==> src/rtl/alu_pkg.sv <==
// -----------------------------------------------------------------------------
// alu_pkg
// Shared definitions for the execute-stage ALU.
//   - alu_op_t   : named 4-bit control words (ALU_cont encodings)
//   - AINV_BIT / BINV_BIT : bit positions of Ainvert / Binvert in ALU_cont
//   - OP_*       : codes carried on ALU_cont[1:0] (result select)
// -----------------------------------------------------------------------------
package alu_pkg;

    localparam int AINV_BIT = 3;
    localparam int BINV_BIT = 2;

    localparam logic [1:0] OP_AND = 2'b00;
    localparam logic [1:0] OP_OR  = 2'b01;
    localparam logic [1:0] OP_ADD = 2'b10;
    localparam logic [1:0] OP_SLT = 2'b11;

    // Named encodings; any other 4-bit code is still legal and simply follows
    // the invert/select rule.
    typedef enum logic [3:0] {
        ALU_AND  = 4'b0000,
        ALU_OR   = 4'b0001,
        ALU_ADD  = 4'b0010,
        ALU_SUB  = 4'b0110,
        ALU_SLT  = 4'b0111,
        ALU_SLTR = 4'b1011,
        ALU_NOR  = 4'b1100,
        ALU_NAND = 4'b1101
    } alu_op_t;

endpackage

==> src/rtl/alu_1bit.sv <==
// -----------------------------------------------------------------------------
// alu_1bit
// One bit slice of the ripple ALU.
//   a, b     : operand bits
//   ainv     : invert a before use
//   binv     : invert b before use
//   cin      : carry in from the next-lower slice (or the ALU carry-in)
//   less     : value selected by op 11 (only slice 0 receives a non-zero value)
//   op       : result select (AND / OR / ADD / SLT)
//   res      : selected result bit
//   cout     : full-adder carry out
//   set      : full-adder sum bit, consumed at the MSB to build the SLT value
// -----------------------------------------------------------------------------
module alu_1bit
    import alu_pkg::*;
(
    input  logic       a,
    input  logic       b,
    input  logic       ainv,
    input  logic       binv,
    input  logic       cin,
    input  logic       less,
    input  logic [1:0] op,
    output logic       res,
    output logic       cout,
    output logic       set
);

    logic a_p;
    logic b_p;
    logic sum;

    assign a_p  = ainv ? ~a : a;
    assign b_p  = binv ? ~b : b;
    assign sum  = a_p ^ b_p ^ cin;

    // The carry is kept out of the result mux so that the carry chain never
    // depends on 'less', which is itself derived from the top of the chain.
    assign cout = (a_p & b_p) | (cin & (a_p ^ b_p));
    assign set  = sum;

    always_comb begin
        // NOTE: default assigned first so every path drives res and no latch is inferred.
        res = 1'b0;
        case (op)
            OP_AND:  res = a_p & b_p;
            OP_OR:   res = a_p | b_p;
            OP_ADD:  res = sum;
            OP_SLT:  res = less;
            default: res = 1'b0;
        endcase
    end

endmodule

==> src/rtl/alu_8bit.sv <==
// -----------------------------------------------------------------------------
// alu_8bit
// Execute-stage ALU: AND / OR / ADD / SUB / SLT and inverted-operand variants
// on two WIDTH-bit two's complement operands, built from a ripple chain of
// alu_1bit slices. Result and flags are registered (one cycle latency, a new
// operation every cycle).
//   clk      : clock, rising edge
//   rst_n    : asynchronous active-low reset
//   A, B     : operands
//   ALU_cont : [3] Ainvert, [2] Binvert, [1:0] result select
//   Cin      : adder carry-in, used exactly as given
//   X        : registered result
//   Cout     : registered MSB carry of the adder (valid for every op)
//   Zero     : registered X == 0
//   Ovf      : registered signed overflow of the adder (only when the
//              ALU_OVERFLOW_EN macro is defined)
// Configuration macro: ALU_OVERFLOW_EN
// -----------------------------------------------------------------------------
module alu_8bit
    import alu_pkg::*;
#(
    parameter int WIDTH = 8
) (
    input  logic             clk,
    input  logic             rst_n,
    input  logic [WIDTH-1:0] A,
    input  logic [WIDTH-1:0] B,
    input  logic [3:0]       ALU_cont,
    input  logic             Cin,
    output logic [WIDTH-1:0] X,
    output logic             Cout,
    output logic             Zero
`ifdef ALU_OVERFLOW_EN
    ,
    output logic             Ovf
`endif
);

    logic [WIDTH-1:0] x_d;
    logic             cout_d;
    logic             ovf_d;
    logic             slt_less;
    logic [WIDTH-2:0] unused_set;

    // Each slice keeps its own carry/result nets so the ripple chain and the
    // SLT feedback into slice 0 form no combinational loop at signal level.
    for (genvar i = 0; i < WIDTH; i++) begin : g_bit
        logic c_in;
        logic c_out;
        logic less;
        logic res;
        logic set;

        if (i == 0) begin : g_first
            assign c_in = Cin;
            assign less = slt_less;
        end else begin : g_rest
            assign c_in = g_bit[i-1].c_out;
            assign less = 1'b0;
        end

        alu_1bit u_slice (
            .a    (A[i]),
            .b    (B[i]),
            .ainv (ALU_cont[AINV_BIT]),
            .binv (ALU_cont[BINV_BIT]),
            .cin  (c_in),
            .less (less),
            .op   (ALU_cont[1:0]),
            .res  (res),
            .cout (c_out),
            .set  (set)
        );

        assign x_d[i] = res;

        // Only the MSB sum bit is meaningful for SLT.
        if (i < WIDTH-1) begin : g_unused_set
            assign unused_set[i] = set;
        end
    end

    assign cout_d   = g_bit[WIDTH-1].c_out;
    // Carry into and out of the MSB differ exactly when the signed sum
    // overflows (same-sign operands producing an opposite-sign sum).
    assign ovf_d    = g_bit[WIDTH-1].c_in ^ g_bit[WIDTH-1].c_out;
    // Sign of the true (infinite-precision) sum: corrects SLT on overflow.
    assign slt_less = g_bit[WIDTH-1].set ^ ovf_d;

    logic [WIDTH-1:0] x_q;
    logic             cout_q;
    logic             zero_q;

    always_ff @(posedge clk or negedge rst_n) begin
        if (!rst_n) begin
            // NOTE: state registers use non-blocking assignments so every flop samples pre-edge values.
            x_q    <= '0;
            cout_q <= 1'b0;
            zero_q <= 1'b1;
        end else begin
            x_q    <= x_d;
            cout_q <= cout_d;
            zero_q <= ~|x_d;
        end
    end

    assign X    = x_q;
    assign Cout = cout_q;
    assign Zero = zero_q;

`ifdef ALU_OVERFLOW_EN
    logic ovf_q;

    always_ff @(posedge clk or negedge rst_n) begin
        if (!rst_n) begin
            ovf_q <= 1'b0;
        end else begin
            ovf_q <= ovf_d;
        end
    end

    assign Ovf = ovf_q;
`endif

endmodule

==> config.mk <==
export PLATFORM = ihp-sg13g2
export DESIGN_NAME = alu_8bit
export DESIGN_NICKNAME = d
export VERILOG_FILES = /design/src/rtl/alu_pkg.sv /design/src/rtl/alu_1bit.sv /design/src/rtl/alu_8bit.sv
export SDC_FILE = /design/constraint.sdc
export NUM_CORES = 1
export LEC_CHECK = 0
export BUFFER_PORTS_ARGS = -buffer_cell sg13g2_buf_2
export CAP_MARGIN = 20
export CORE_MARGIN = 30
export CORE_UTILIZATION = 45
export CTS_CLUSTER_DIAMETER = 30
export DETAILED_ROUTE_END_ITERATION = 16
export GPL_ROUTABILITY_DRIVEN = 0
export GPL_TIMING_DRIVEN = 0
export PLACE_DENSITY = 0.65
export SLEW_MARGIN = 10
export SYNTH_ARGS = -nofsm -noshare
export SYNTH_HDL_FRONTEND = slang
export SYNTH_HIERARCHICAL = 1
export SYNTH_SLANG_ARGS = --single-unit
==> constraint.sdc <==
create_clock -name clk -period 5.63 [get_ports clk]
set_input_delay 0.2815 -clock clk [delete_from_list [all_inputs] [get_ports clk]]
set_output_delay 0.2815 -clock clk [all_outputs]
set_load 0.005 [all_outputs]
# [Yosys cells after proc, flatten, opt, wreduce, memory -nomap -nowiden]
# Cells that the tools add are included.
[totals] regBits=10 elab_cells=99 in_bits=23 output_inout_bits=10
[op_classes] reduce_logical=3 eq_ne=3 n_bitwise=66 muxes=24
[ops] operator="case mux 1 bit (4 select lines)" count=8
[ops] operator="bitwise XOR 1 bit" count=18
[ops] operator="bitwise AND 1 bit" count=16
[ops] operator="2-to-1 mux 1 bit" count=16
[ops] operator="inverter 1 bit" count=16
[ops] operator="bitwise OR 1 bit" count=16
[ops] operator="OR reduction 8 bit" count=1
[ops] operator="== test 2 bit, second input constant" count=2
[ops] operator="== test 2 x 1 -> 1 bit, second input constant" count=1
[ops] operator="zero test 2 bit" count=1
[ops] operator="zero test 1 bit" count=1

# [Longest topological paths before layout]
# Gate-level depths: netlist of the first run.
[depth] depth_word=24 depth_mapped=24 ltp_nobuf=24

# [Hierarchy]
# Netlist of the first run, hierarchy kept.
[by_module_without_submodules] module="alu_1bit" cells_per_inst=21 area_each_um2=212.3 n_inst=8
[by_module_without_submodules] module="alu_8bit" cells_per_inst=17 area_each_um2=582.4 n_inst=1

# [Worst setup path after synthesis of the first run]
# No wires, ideal clock.
[synth_path] path_kind="input -> register" startpoint="input port B[0]" endpoint="register zero_q (netlist: Zero)" path_slack_ps=3221 t_arrival_ps=2291 setup_time_ps=117 path_stages=24 cell_sequence="xnor2_1 nand2_1 nand2_1 nand2_1 nand2_1 nand2_1 nand2_1 nand2_1 nand2_1 nand2_1 nand2_1 nand2_1 nand2_1 nand2_1 nand2_1 nand2_1 xnor2_1 xnor2_1 xnor2_1 nand3b_1 nand3_1 nor3_1 nor4_2 nand2_1"
[synth_lines] item="start, declared" line_no="alu_8bit.sv:27" source="input logic [WIDTH-1:0] B,"
[synth_lines] item="inverter 1 bit" line_no="alu_1bit.sv:34" source="assign b_p = binv ? ~b : b;"
[synth_lines] item="2-to-1 mux 1 bit *" line_no="alu_1bit.sv:34"
[synth_lines] item="bitwise XOR 1 bit" line_no="alu_1bit.sv:39" source="assign cout = (a_p & b_p) | (cin & (a_p ^ b_p));"
[synth_lines] item="bitwise AND 1 bit" line_no="alu_1bit.sv:39"
[synth_lines] item="bitwise OR 1 bit *" line_no="alu_1bit.sv:39"
[synth_lines] item="via g_bit[0].c_out" line_no="alu_8bit.sv:49" source="logic c_out;"
[synth_lines] item="bitwise AND 1 bit *" line_no="alu_1bit.sv:39"
[synth_lines] item="bitwise OR 1 bit *" line_no="alu_1bit.sv:39"
[synth_lines] item="via g_bit[1].c_out" line_no="alu_8bit.sv:49"
[synth_lines] item="(+2 left out)"
[synth_lines] item="via g_bit[2].c_out" line_no="alu_8bit.sv:49"
[synth_lines] item="(+2 left out)"
[synth_lines] item="via g_bit[3].c_out" line_no="alu_8bit.sv:49"
[synth_lines] item="(+2 left out)"
[synth_lines] item="via g_bit[4].c_out" line_no="alu_8bit.sv:49"
[synth_lines] item="(+2 left out)"
[synth_lines] item="via g_bit[5].c_out" line_no="alu_8bit.sv:49"
[synth_lines] item="(+2 left out)"
[synth_lines] item="via g_bit[6].c_out" line_no="alu_8bit.sv:49"
[synth_lines] item="bitwise XOR 1 bit *" line_no="alu_1bit.sv:35" source="assign sum = a_p ^ b_p ^ cin;"
[synth_lines] item="via g_bit[7].set" line_no="alu_8bit.sv:52" source="logic set;"
[synth_lines] item="bitwise XOR 1 bit *" line_no="alu_8bit.sv:88" source="assign slt_less = g_bit[WIDTH-1].set ^ ovf_d;"
[synth_lines] item="via g_bit[0].less" line_no="alu_8bit.sv:50" source="logic less;"
[synth_lines] item="case mux 1 bit (4 select lines) *" line_no="alu_1bit.sv:45" source="case (op)"
[synth_lines] item="via g_bit[0].res" line_no="alu_8bit.sv:51" source="logic res;"
[synth_lines] item="OR reduction 8 bit *" line_no="alu_8bit.sv:103" source="zero_q <= ~|x_d;"
[synth_lines] item="zero test 1 bit *" line_no="alu_8bit.sv:103"
[synth_lines] item="end signal, assigned" line_no="alu_8bit.sv:103"
[synth_lines] item="end, declared" line_no="alu_8bit.sv:92" source="logic zero_q;"
# The timed path passes the listed nets; every way through them passes the cells marked *.

# [Final worst setup path of the first run]
[layout_path] startpoint="input port ALU_cont[2]" endpoint="register zero_q (netlist: Zero)"
[layout_lines] item="start, declared" line_no="alu_8bit.sv:28" source="input logic [3:0] ALU_cont,"
[layout_lines] item="2-to-1 mux 1 bit *" line_no="alu_1bit.sv:34"
[layout_lines] item="bitwise XOR 1 bit" line_no="alu_1bit.sv:39"
[layout_lines] item="bitwise AND 1 bit" line_no="alu_1bit.sv:39"
[layout_lines] item="bitwise OR 1 bit *" line_no="alu_1bit.sv:39"
[layout_lines] item="via g_bit[0].c_out" line_no="alu_8bit.sv:49"
[layout_lines] item="bitwise AND 1 bit *" line_no="alu_1bit.sv:39"
[layout_lines] item="bitwise OR 1 bit *" line_no="alu_1bit.sv:39"
[layout_lines] item="via g_bit[1].c_out" line_no="alu_8bit.sv:49"
[layout_lines] item="(+2 left out)"
[layout_lines] item="via g_bit[2].c_out" line_no="alu_8bit.sv:49"
[layout_lines] item="(+2 left out)"
[layout_lines] item="via g_bit[3].c_out" line_no="alu_8bit.sv:49"
[layout_lines] item="(+2 left out)"
[layout_lines] item="via g_bit[4].c_out" line_no="alu_8bit.sv:49"
[layout_lines] item="(+2 left out)"
[layout_lines] item="via g_bit[5].c_out" line_no="alu_8bit.sv:49"
[layout_lines] item="(+2 left out)"
[layout_lines] item="via g_bit[6].c_out" line_no="alu_8bit.sv:49"
[layout_lines] item="bitwise XOR 1 bit *" line_no="alu_1bit.sv:35"
[layout_lines] item="via g_bit[7].set" line_no="alu_8bit.sv:52"
[layout_lines] item="bitwise XOR 1 bit *" line_no="alu_8bit.sv:88"
[layout_lines] item="via g_bit[0].less" line_no="alu_8bit.sv:50"
[layout_lines] item="case mux 1 bit (4 select lines) *" line_no="alu_1bit.sv:45"
[layout_lines] item="via g_bit[0].res" line_no="alu_8bit.sv:51"
[layout_lines] item="OR reduction 8 bit *" line_no="alu_8bit.sv:103"
[layout_lines] item="zero test 1 bit *" line_no="alu_8bit.sv:103"
# Marks and branches as above.

==> Flow_metrics.wiki, run 1 <==
{| class="wikitable"
! Metric !! Value
|-
| Run status || finished, final reports clean
|-
| Post-synthesis area per instance || 12.15 um2
|-
| Most frequent CP cell || nand2_1
|-
| Buffers from clock root to sink, at most || 2
|-
| Postcts setup bufs || 0
|-
| Cts-stage hold buffer count || 0
|-
| Setup Viol. Count Final || 0
|-
| Cell with the largest stage delay on the worst path || xnor2_1
|-
| Share of cells above drive strength 1 || 16.59%
|-
| Layout filler cell count || approximately 270
|-
| Number of violations of the max-capacitance limit || 0
|-
| Area growth from synthesis to final layout || 21.22%
|-
| Inserted Diodes || 0
|-
| Detailed Route WL || 4924 um
|-
| Netlist area before placement || 0.002077 mm2
|-
| RSZ-0062 raised after global routing || no
|-
| # Taps || 0
|-
| Number of levels the H-tree was split into || 1
|-
| Total DRC errors in the routed layout || 0
|-
| Final Util || 57.91%
|-
| Count of mapped cells out of synthesis || about 170
|-
| Overall routing resource usage || 4.074%
|-
| Overflow left after global routing || 0
|-
| Antenna viol nets, final || 0
|-
| Iteration count of the initial detailed-routing pass || 4
|-
| Setup TNS Final || 0 ns
|-
| Nature of the critical path startpoint || input port
|-
| Worst setup margin || 2.973 ns
|-
| Number of buffer and inverter instances along the worst setup path || 1
|-
| Cts bufs inserted || 3
|-
| Total number of yosys warnings || 11
|-
| Sort of element at the end of the critical path || register
|-
| Metal3 wire length || around 2000 um
|-
| Measured slew at the worst slew-check pin || 0.2901 ns
|-
| Delay of the slowest critical-path stage || 0.24 ns
|-
| Half-perimeter wire length after placement || 4091 um
|-
| Pins over their fanout limit || 0
|-
| Wire length of the first global-routing pass || around 7600 um
|-
| Maximum clock rate || 0.3764 GHz
|-
| Critical path fanouts, max || 8
|-
| Remaining max-slew budget at the tightest pin || 88.43%
|-
| Total number of placement rows || 17
|-
| WP data arrival || roughly 2.7 ns
|-
| First DRT Iteration DRCs || 75
|-
| Hold Path Class || input port to asynchronous set/reset pin
|-
| Area of the multi-input gates || 0.001575 mm2
|-
| Maximum number of pins on one net before global-route repair || 9
|-
| Die outline height || 127.9 um
|-
| Worst Path Class, Setup || input port to register
|-
| Required time at the worst-slack endpoint || 5.67 ns
|-
| Standard cell core area || 0.004349 mm2
|-
| Period utilisation layout || 47.19%
|-
| P_leak || 122.8 nW
|-
| Power density relative to cell area || 93.68 mW/mm2
|-
| Clock transition at the registers of the reported paths || 0.06 ns
|-
| Final Max Slew Viols || 0
|-
| Overall power consumption || 0.2359 mW
|-
| Number of antenna violations at the first check in global routing || 0
|-
| Drt wl/cell || 22.08 um
|-
| Family with the most delay on the worst path || simple AND/OR/NAND/NOR gates
|-
| Maximum VDD drop || around 1400 uV
|-
| Place WS || 2.823 ns
|-
| Routed length on Metal2 || around 2700 um
|-
| TritonCTS clock tree || built
|-
| Clock Sinks || 10
|-
| Storage cell area || between 400 and 500 um2
|-
| Final number of hold-violating endpoints || 0
|-
| Final net count || 248
|-
| Top Ports || 33
|-
| Die Width || 127.9 um
|-
| Starting density of the core || 47.77%
|-
| Total number of vias || 1303
|-
| Post-cts sizing count || 0
|-
| Master cell of the clock root buffer || buf_2
|-
| Vias in the first global route || 1207
|-
| Drt via density || 5.843
|-
| Final min period || 2.657 ns
|-
| Total die area || 0.01637 mm2
|-
| Wire length on Metal4 || 130 um
|-
| Number of I/O port buffers || 32
|}
[state kept, by name, indices dropped and copies added, names as in the netlist]
| signal | count |
|---|---|
| Cout | 1 |
| Zero | 1 |
| X | 8 |
[layout make-up]
class / count / area share (%)
repair buffers: 43 / 14.70
tie cells: 7 / 2.017
flip-flops and latches: 10 / 19.45
multi-input cells: 159 / 62.54
clock buffers: 3 / 1.081
inverters: 1 / 0.2161
[layer usage]
layer   vias to the layer above  part of all wire [%]  global-route usage, %
Metal3                       32                    41                  6.347
Metal4                        3                   2.6                 0.1995
Metal2                      570                    56                  10.20
Metal1                      698                     -                      -
Metal5                        -                  0.22                      0
[worst paths after layout]
path,endpoint,cells past startpoint,start,slack (ns)
worst max-delay path,Zero,25,ALU_cont[2],2.97
worst min-delay path,X[7],1,rst_n,0.31
max in group asynchronous,X[5],2,rst_n,5.04
min in group clk,X[3],5,B[3],0.53
[metrics by stage]
stage	hold WS (ns)	cell area (um2)	cells
CTS	0.3031	2518	223
global route	0.3013	2518	223
detailed placement	0.4718	2491	220
global placement	0.5074	2411	209
floorplan	0.3785	2121	177
finish	0.3057	2518	223
[cell usage in the layout (no fill, tap or decap), types with 10 or more instances in the layout]
cell / count
nand3b_1: 24
nand3_1: 16
buf_2: 35
buf_1: 11
xnor2_1: 20
o21ai_1: 24
nor2_1: 16
nand2_1: 33
dfrbpq_1: 10
[power breakdown]
| group | switching [mW] | internal (mW) | total [mW] |
|---|---|---|---|
| clock | 0.0136 | 0.0106 | 0.0243 |
| combinational | 0.0532 | 0.0453 | 0.0986 |
| sequential | 0.00241 | 0.111 | 0.113 |
(Power assumes the default switching activity.)
==> run 2, diff against run 1 <==
==> constraint.sdc (replaced) <==
create_clock -name clk -period 2.55 [get_ports clk]
set_input_delay 0.1275 -clock clk [delete_from_list [all_inputs] [get_ports clk]]
set_output_delay 0.1275 -clock clk [all_outputs]
set_load 0.005 [all_outputs]
==> Flow_metrics.wiki, run 2 (synthesis gave the netlist of run 1 again) <==
{| class="wikitable"
! Metric !! Value
|-
| Run status || finished, final reports clean
|-
| P_leak || approximately 120 nW
|-
| Sort of element at the end of the critical path || register
|-
| Wire length of the first global-routing pass || about 7600 um
|-
| Area growth from synthesis to final layout || 24.02%
|-
| First DRT Iteration DRCs || 69
|-
| Total die area || 0.01637 mm2
|-
| Commonest non-fill, non-tap cell in the layout || buf_2
|-
| WP data arrival || 2.36 ns
|-
| Master cell of the clock root buffer || buf_2
|-
| Vias in the first global route || 1207
|-
| # Taps || 0
|-
| Cts bufs inserted || 3
|-
| Total net switching power || 0.1554 mW
|-
| Number of I/O port buffers || 32
|-
| Overflow left after global routing || 0
|-
| Routed length on Metal2 || approximately 2800 um
|-
| Buffers from clock root to sink, at most || 2
|-
| RSZ-0062 raised after global routing || no
|-
| Metal3 wire length || 2054 um
|-
| Total number of vias || between 1000 and 1500
|-
| Drt via density || 5.794
|-
| Power density relative to cell area || 204.6 mW/mm2
|-
| Drt wl/cell || 21.87 um
|-
| Share of cells above drive strength 1 || about 17%
|-
| Measured slew at the worst slew-check pin || 0.2878 ns
|-
| Worst setup margin || around 0.23 ns
|-
| Final net count || 253
|-
| Iteration count of the initial detailed-routing pass || 4
|-
| Critical path fanouts, max || 8
|-
| Detailed Route WL || 4987 um
|-
| Family with the most delay on the worst path || simple AND/OR/NAND/NOR gates
|-
| Clock transition at the registers of the reported paths || around 0.060 ns
|-
| Maximum number of pins on one net before global-route repair || 9
|-
| Overall power consumption || about 0.53 mW
|-
| Required time at the worst-slack endpoint || 2.59 ns
|-
| Overall routing resource usage || 4.074%
|-
| Period utilisation layout || 90.80%
|-
| TritonCTS clock tree || built
|-
| Total number of placement rows || 17
|-
| Die outline height || 127.9 um
|-
| Die Width || 127.9 um
|-
| Antenna viol nets, final || 0
|-
| Place WS || -0.1034 ns
|-
| Worst Path Class, Setup || input port to register
|-
| Combinational fraction of design power || between 40 and 50%
|-
| Cell with the largest stage delay on the worst path || xnor2_1
|-
| Number of violations of the max-capacitance limit || 0
|-
| Final min period || 2.316 ns
|-
| Standard cell core area || around 0.0043 mm2
|-
| Delay of the slowest critical-path stage || about 0.21 ns
|-
| Wire length on Metal4 || 152 um
|-
| Clock Sinks || 10
|-
| Maximum VDD drop || 3208 uV
|-
| Cts-stage hold buffer count || 0
|-
| Switching power as a share of total power || 29.48%
|-
| Total DRC errors in the routed layout || 0
|-
| Nature of the critical path startpoint || input port
|-
| Number of antenna violations at the first check in global routing || 0
|-
| Half-perimeter wire length after placement || 4091 um
|-
| Hold Path Class || input port to asynchronous set/reset pin
|-
| Maximum clock rate || 0.4319 GHz
|-
| Setup Viol. Count Final || 0
|-
| Most frequent CP cell || nand2_1
|-
| Share of power burned in the clock network || between 10% and 20%
|-
| Portion of total power attributed to sequential cells || 47.3%
|-
| Final number of hold-violating endpoints || 0
|-
| Top Ports || 33
|-
| Starting density of the core || 47.77%
|-
| Number of levels the H-tree was split into || 1
|-
| Final Max Slew Viols || 0
|-
| Number of buffer and inverter instances along the worst setup path || 1
|-
| Inserted Diodes || 0
|-
| Int Power || 0.3716 mW
|-
| Layout filler cell count || 257
|-
| Pins over their fanout limit || 0
|-
| Highest-count cells in the layout ignoring fill and taps || buf_2, nand2_1, nand3b_1, o21ai_1, xnor2_1
|-
| Remaining max-slew budget at the tightest pin || between 80% and 90%
|-
| Flip-flop count of the largest register, all copies and words added || 8
|}
==> run 2: changes by cell type in the layout (fill, tap and decap cells not counted), sizes merged <==
cell	delta
buf	+5
==> run 2: per-layer routing <==
metal / GRT usage, % / vias to the layer above / part of all wire [%]
Metal1: - / 709 / -
Metal2: 10.20 / 575 / 56
Metal3: 6.347 / 34 / 41
Metal4: 0.1995 / 3 / 3.0
Metal5: 0 / - / 0.22
==> run 2: path summary, 6_finish.rpt <==
kind                       slack [ns]  depth (start not counted)   startpoint  endpoint
max                              0.23                         25  ALU_cont[3]      Zero
min                              0.15                          1        rst_n      X[7]
max in group asynchronous        2.12                          2        rst_n      X[5]
min in group clk                 0.35                          5         B[0]      X[0]
==> run 2: per-stage QoR <==
step	TNS, ns	hold WS [ns]	util, %	cell area [um2]	cells
CTS	0	0.1491	57.91	2518	223
finish	0	0.1523	59.24	2576	228
detailed placement	-0.1525	0.3178	57.28	2491	220
global placement	-0.002300	0.3534	55.44	2411	209
global route	0	0.1473	59.24	2576	228
floorplan	0	0.2245	-	2121	177
==> run 2: layout make-up <==
class,count,area (um2),area share (%)
Inverter,1,5.443,0.2113
Timing Repair Buffer,48,417.3,16.20
Multi-Input combinational cell,159,1586,61.55
Sequential cell,10,489.9,19.01
Clock buffer,3,27.22,1.056
Tie cell,7,50.80,1.972
==> run 2: power groups by stage <==
stage	Clock, mW	Combinational [mW]	Sequential [mW]
4_1_cts	0.0555	0.219	0.250
3_3_place_gp	0	0.206	0.252
5_1_grt	0.0598	0.248	0.251
2_1_floorplan	0	0.137	0.253
3_5_place_dp	0	0.219	0.253
6_report	0.0537	0.224	0.250
==> run 2: what timing repair did <==
item	CTS	global route
gates resized for setup	0	4
endpoints found under the setup margin	0	2
setup buffers	0	5
==> run 3, diff against run 2 <==
--- a/config.mk
+++ b/config.mk
@@ -14,6 +14,7 @@
 export GPL_ROUTABILITY_DRIVEN = 0
 export GPL_TIMING_DRIVEN = 0
 export PLACE_DENSITY = 0.65
+export SETUP_SLACK_MARGIN = 0.4
 export SLEW_MARGIN = 10
 export SYNTH_ARGS = -nofsm -noshare
 export SYNTH_HDL_FRONTEND = slang
==> Flow_metrics.wiki, run 3 (synthesis gave the netlist of run 1 again) <==
{| class="wikitable"
! Metric !! Value
|-
| First DRT Iteration DRCs || 95
|-
| Sort of element at the end of the critical path || register
|-
| Total number of vias || 1438
|-
| Top Ports || 33
|-
| Cell area after placement || around 0.0025 mm2
|-
| Highest-count cells in the layout ignoring fill and taps || buf_1, buf_2, nand2_1
|-
| Final number of hold-violating endpoints || 0
|-
| Maximum clock rate || 0.4177 GHz
|-
| Cell with the largest stage delay on the worst path || nor3_2
|-
| Die outline height || 127.9 um
|-
| Wire length of the first global-routing pass || 8460 um
|-
| Number of antenna violations at the first check in global routing || 0
|-
| Overflow left after global routing || 0
|-
| Final Max Slew Viols || 0
|-
| # Taps || 0
|-
| Remaining max-slew budget at the tightest pin || 88.53%
|-
| Critical path origin || ALU_cont[3]
|-
| Half-perimeter wire length after placement || 4091 um
|-
| Number of I/O port buffers || 32
|-
| Final worst hold slack || 0.1500 ns
|-
| Number of buffer and inverter instances along the worst setup path || 26
|-
| Final min period || 2.394 ns
|-
| Area of all placed cells without fillers || 0.002858 mm2
|-
| Run status || finished, final reports clean
|-
| Flip-flop count of the largest register, all copies and words added || 8
|-
| Family with the most delay on the worst path || buffers and inverters
|-
| Number of levels the H-tree was split into || 1
|-
| Detailed Route WL || 5521 um
|-
| Most frequent CP cell || buf_1
|-
| Setup Viol. Count Final || 0
|-
| Critical path fanouts, max || 4
|-
| Commonest non-fill, non-tap cell in the layout || buf_1
|-
| Worst Path Class, Setup || input port to register
|-
| Clock Sinks || 10
|-
| Switching power as a share of total power || 29.97%
|-
| Area growth from synthesis to final layout || 37.55%
|-
| WP data arrival || 2.44 ns
|-
| Antenna viol nets, final || 0
|-
| Setup TNS Final || 0 ns
|-
| Portion of total power attributed to sequential cells || 44.7%
|-
| Starting density of the core || 47.77%
|-
| Share of power burned in the clock network || 9.7%
|-
| Inserted Diodes || 0
|-
| Drt via density || 5.574
|-
| Required time at the worst-slack endpoint || 2.59 ns
|-
| Power density relative to cell area || 195.4 mW/mm2
|-
| Die Width || 127.9 um
|-
| Maximum VDD drop || 3244 uV
|-
| Nature of the critical path startpoint || input port
|-
| Master cell of the clock root buffer || buf_2
|-
| Maximum number of pins on one net before global-route repair || 9
|-
| Period utilisation layout || 93.89%
|-
| Vias in the first global route || 1377
|-
| Delay of the slowest critical-path stage || 0.13 ns
|-
| Measured slew at the worst slew-check pin || 0.2875 ns
|-
| Iteration count of the initial detailed-routing pass || 4
|-
| Drt wl/cell || approximately 21 um
|-
| Pins over their fanout limit || 0
|-
| Share of cells above drive strength 1 || 17.05%
|-
| RSZ-0062 raised after global routing || yes
|-
| Total number of placement rows || 17
|-
| Combinational fraction of design power || between 40 and 50%
|-
| P_leak || about 110 nW
|-
| TritonCTS clock tree || built
|-
| Overall power consumption || 0.5583 mW
|-
| Hold Path Class || input port to asynchronous set/reset pin
|-
| Int Power || 0.3909 mW
|-
| Number of violations of the max-capacitance limit || 0
|-
| Final net count || 283
|-
| Total net switching power || 0.1673 mW
|-
| Total die area || 0.01637 mm2
|-
| Buffers from clock root to sink, at most || 2
|-
| Overall routing resource usage || between 4 and 5%
|-
| Cts bufs inserted || 3
|-
| Clock transition at the registers of the reported paths || 0.06 ns
|-
| Standard cell core area || 0.004349 mm2
|-
| Total DRC errors in the routed layout || 0
|}
run 3: changes by cell type in the layout (fill, tap and decap cells not counted), sizes merged:
cell,delta
buf,+30
run 3: metal layers:
layer | GRT usage [%] | routed length, um | vias up
Metal1 | - | - | 769
Metal5 | 0 | 0 | -
Metal4 | 0.1995 | 222 | 0
Metal2 | 11.54 | 3049 | 629
Metal3 | 7.010 | 2248 | 40
run 3: worst paths after layout:
path,slack [ns],cells past startpoint,end
setup / recovery,0.16,32,Zero
hold / removal,0.15,1,X[7]
max in group asynchronous,2.11,2,X[5]
min in group clk,0.38,5,X[3]
run 3: power groups by stage:
stage	registers (mW)	clock network, mW	logic (mW)
after floorplan	0.253	0	0.137
final	0.250	0.0542	0.255
after global placement	0.252	0	0.206
after CTS	0.250	0.0555	0.247
after global routing	0.251	0.0605	0.280
after detailed placement	0.253	0	0.219
run 3: repair_timing:
item / in CTS / in global routing
setup buffers: 32 / 3
pin swaps: 10 / 7
hold buffers: 0 / 0
endpoints found under the setup margin: 3 / 3
resized for setup: 8 / 4
run 3: stage by stage:
step                      util (%)  std cells  worst slack, ns
after floorplan                  -        177           0.5354
after global placement       55.44        209        -0.002300
after detailed placement     57.28        220          -0.1034
after CTS                    64.58        255           0.4119
after global routing         65.71        258        -0.008281
final                        65.71        258           0.1557
run 3: area by class of cell:
cell class,instances,area (um2)
Clock buffer,3,27.22
Multi-Input combinational cell,159,1600
Timing Repair Buffer,78,684.0
Inverter,1,5.443
Tie cell,7,50.80
Fill cell,236,1491
Sequential cell,10,489.9
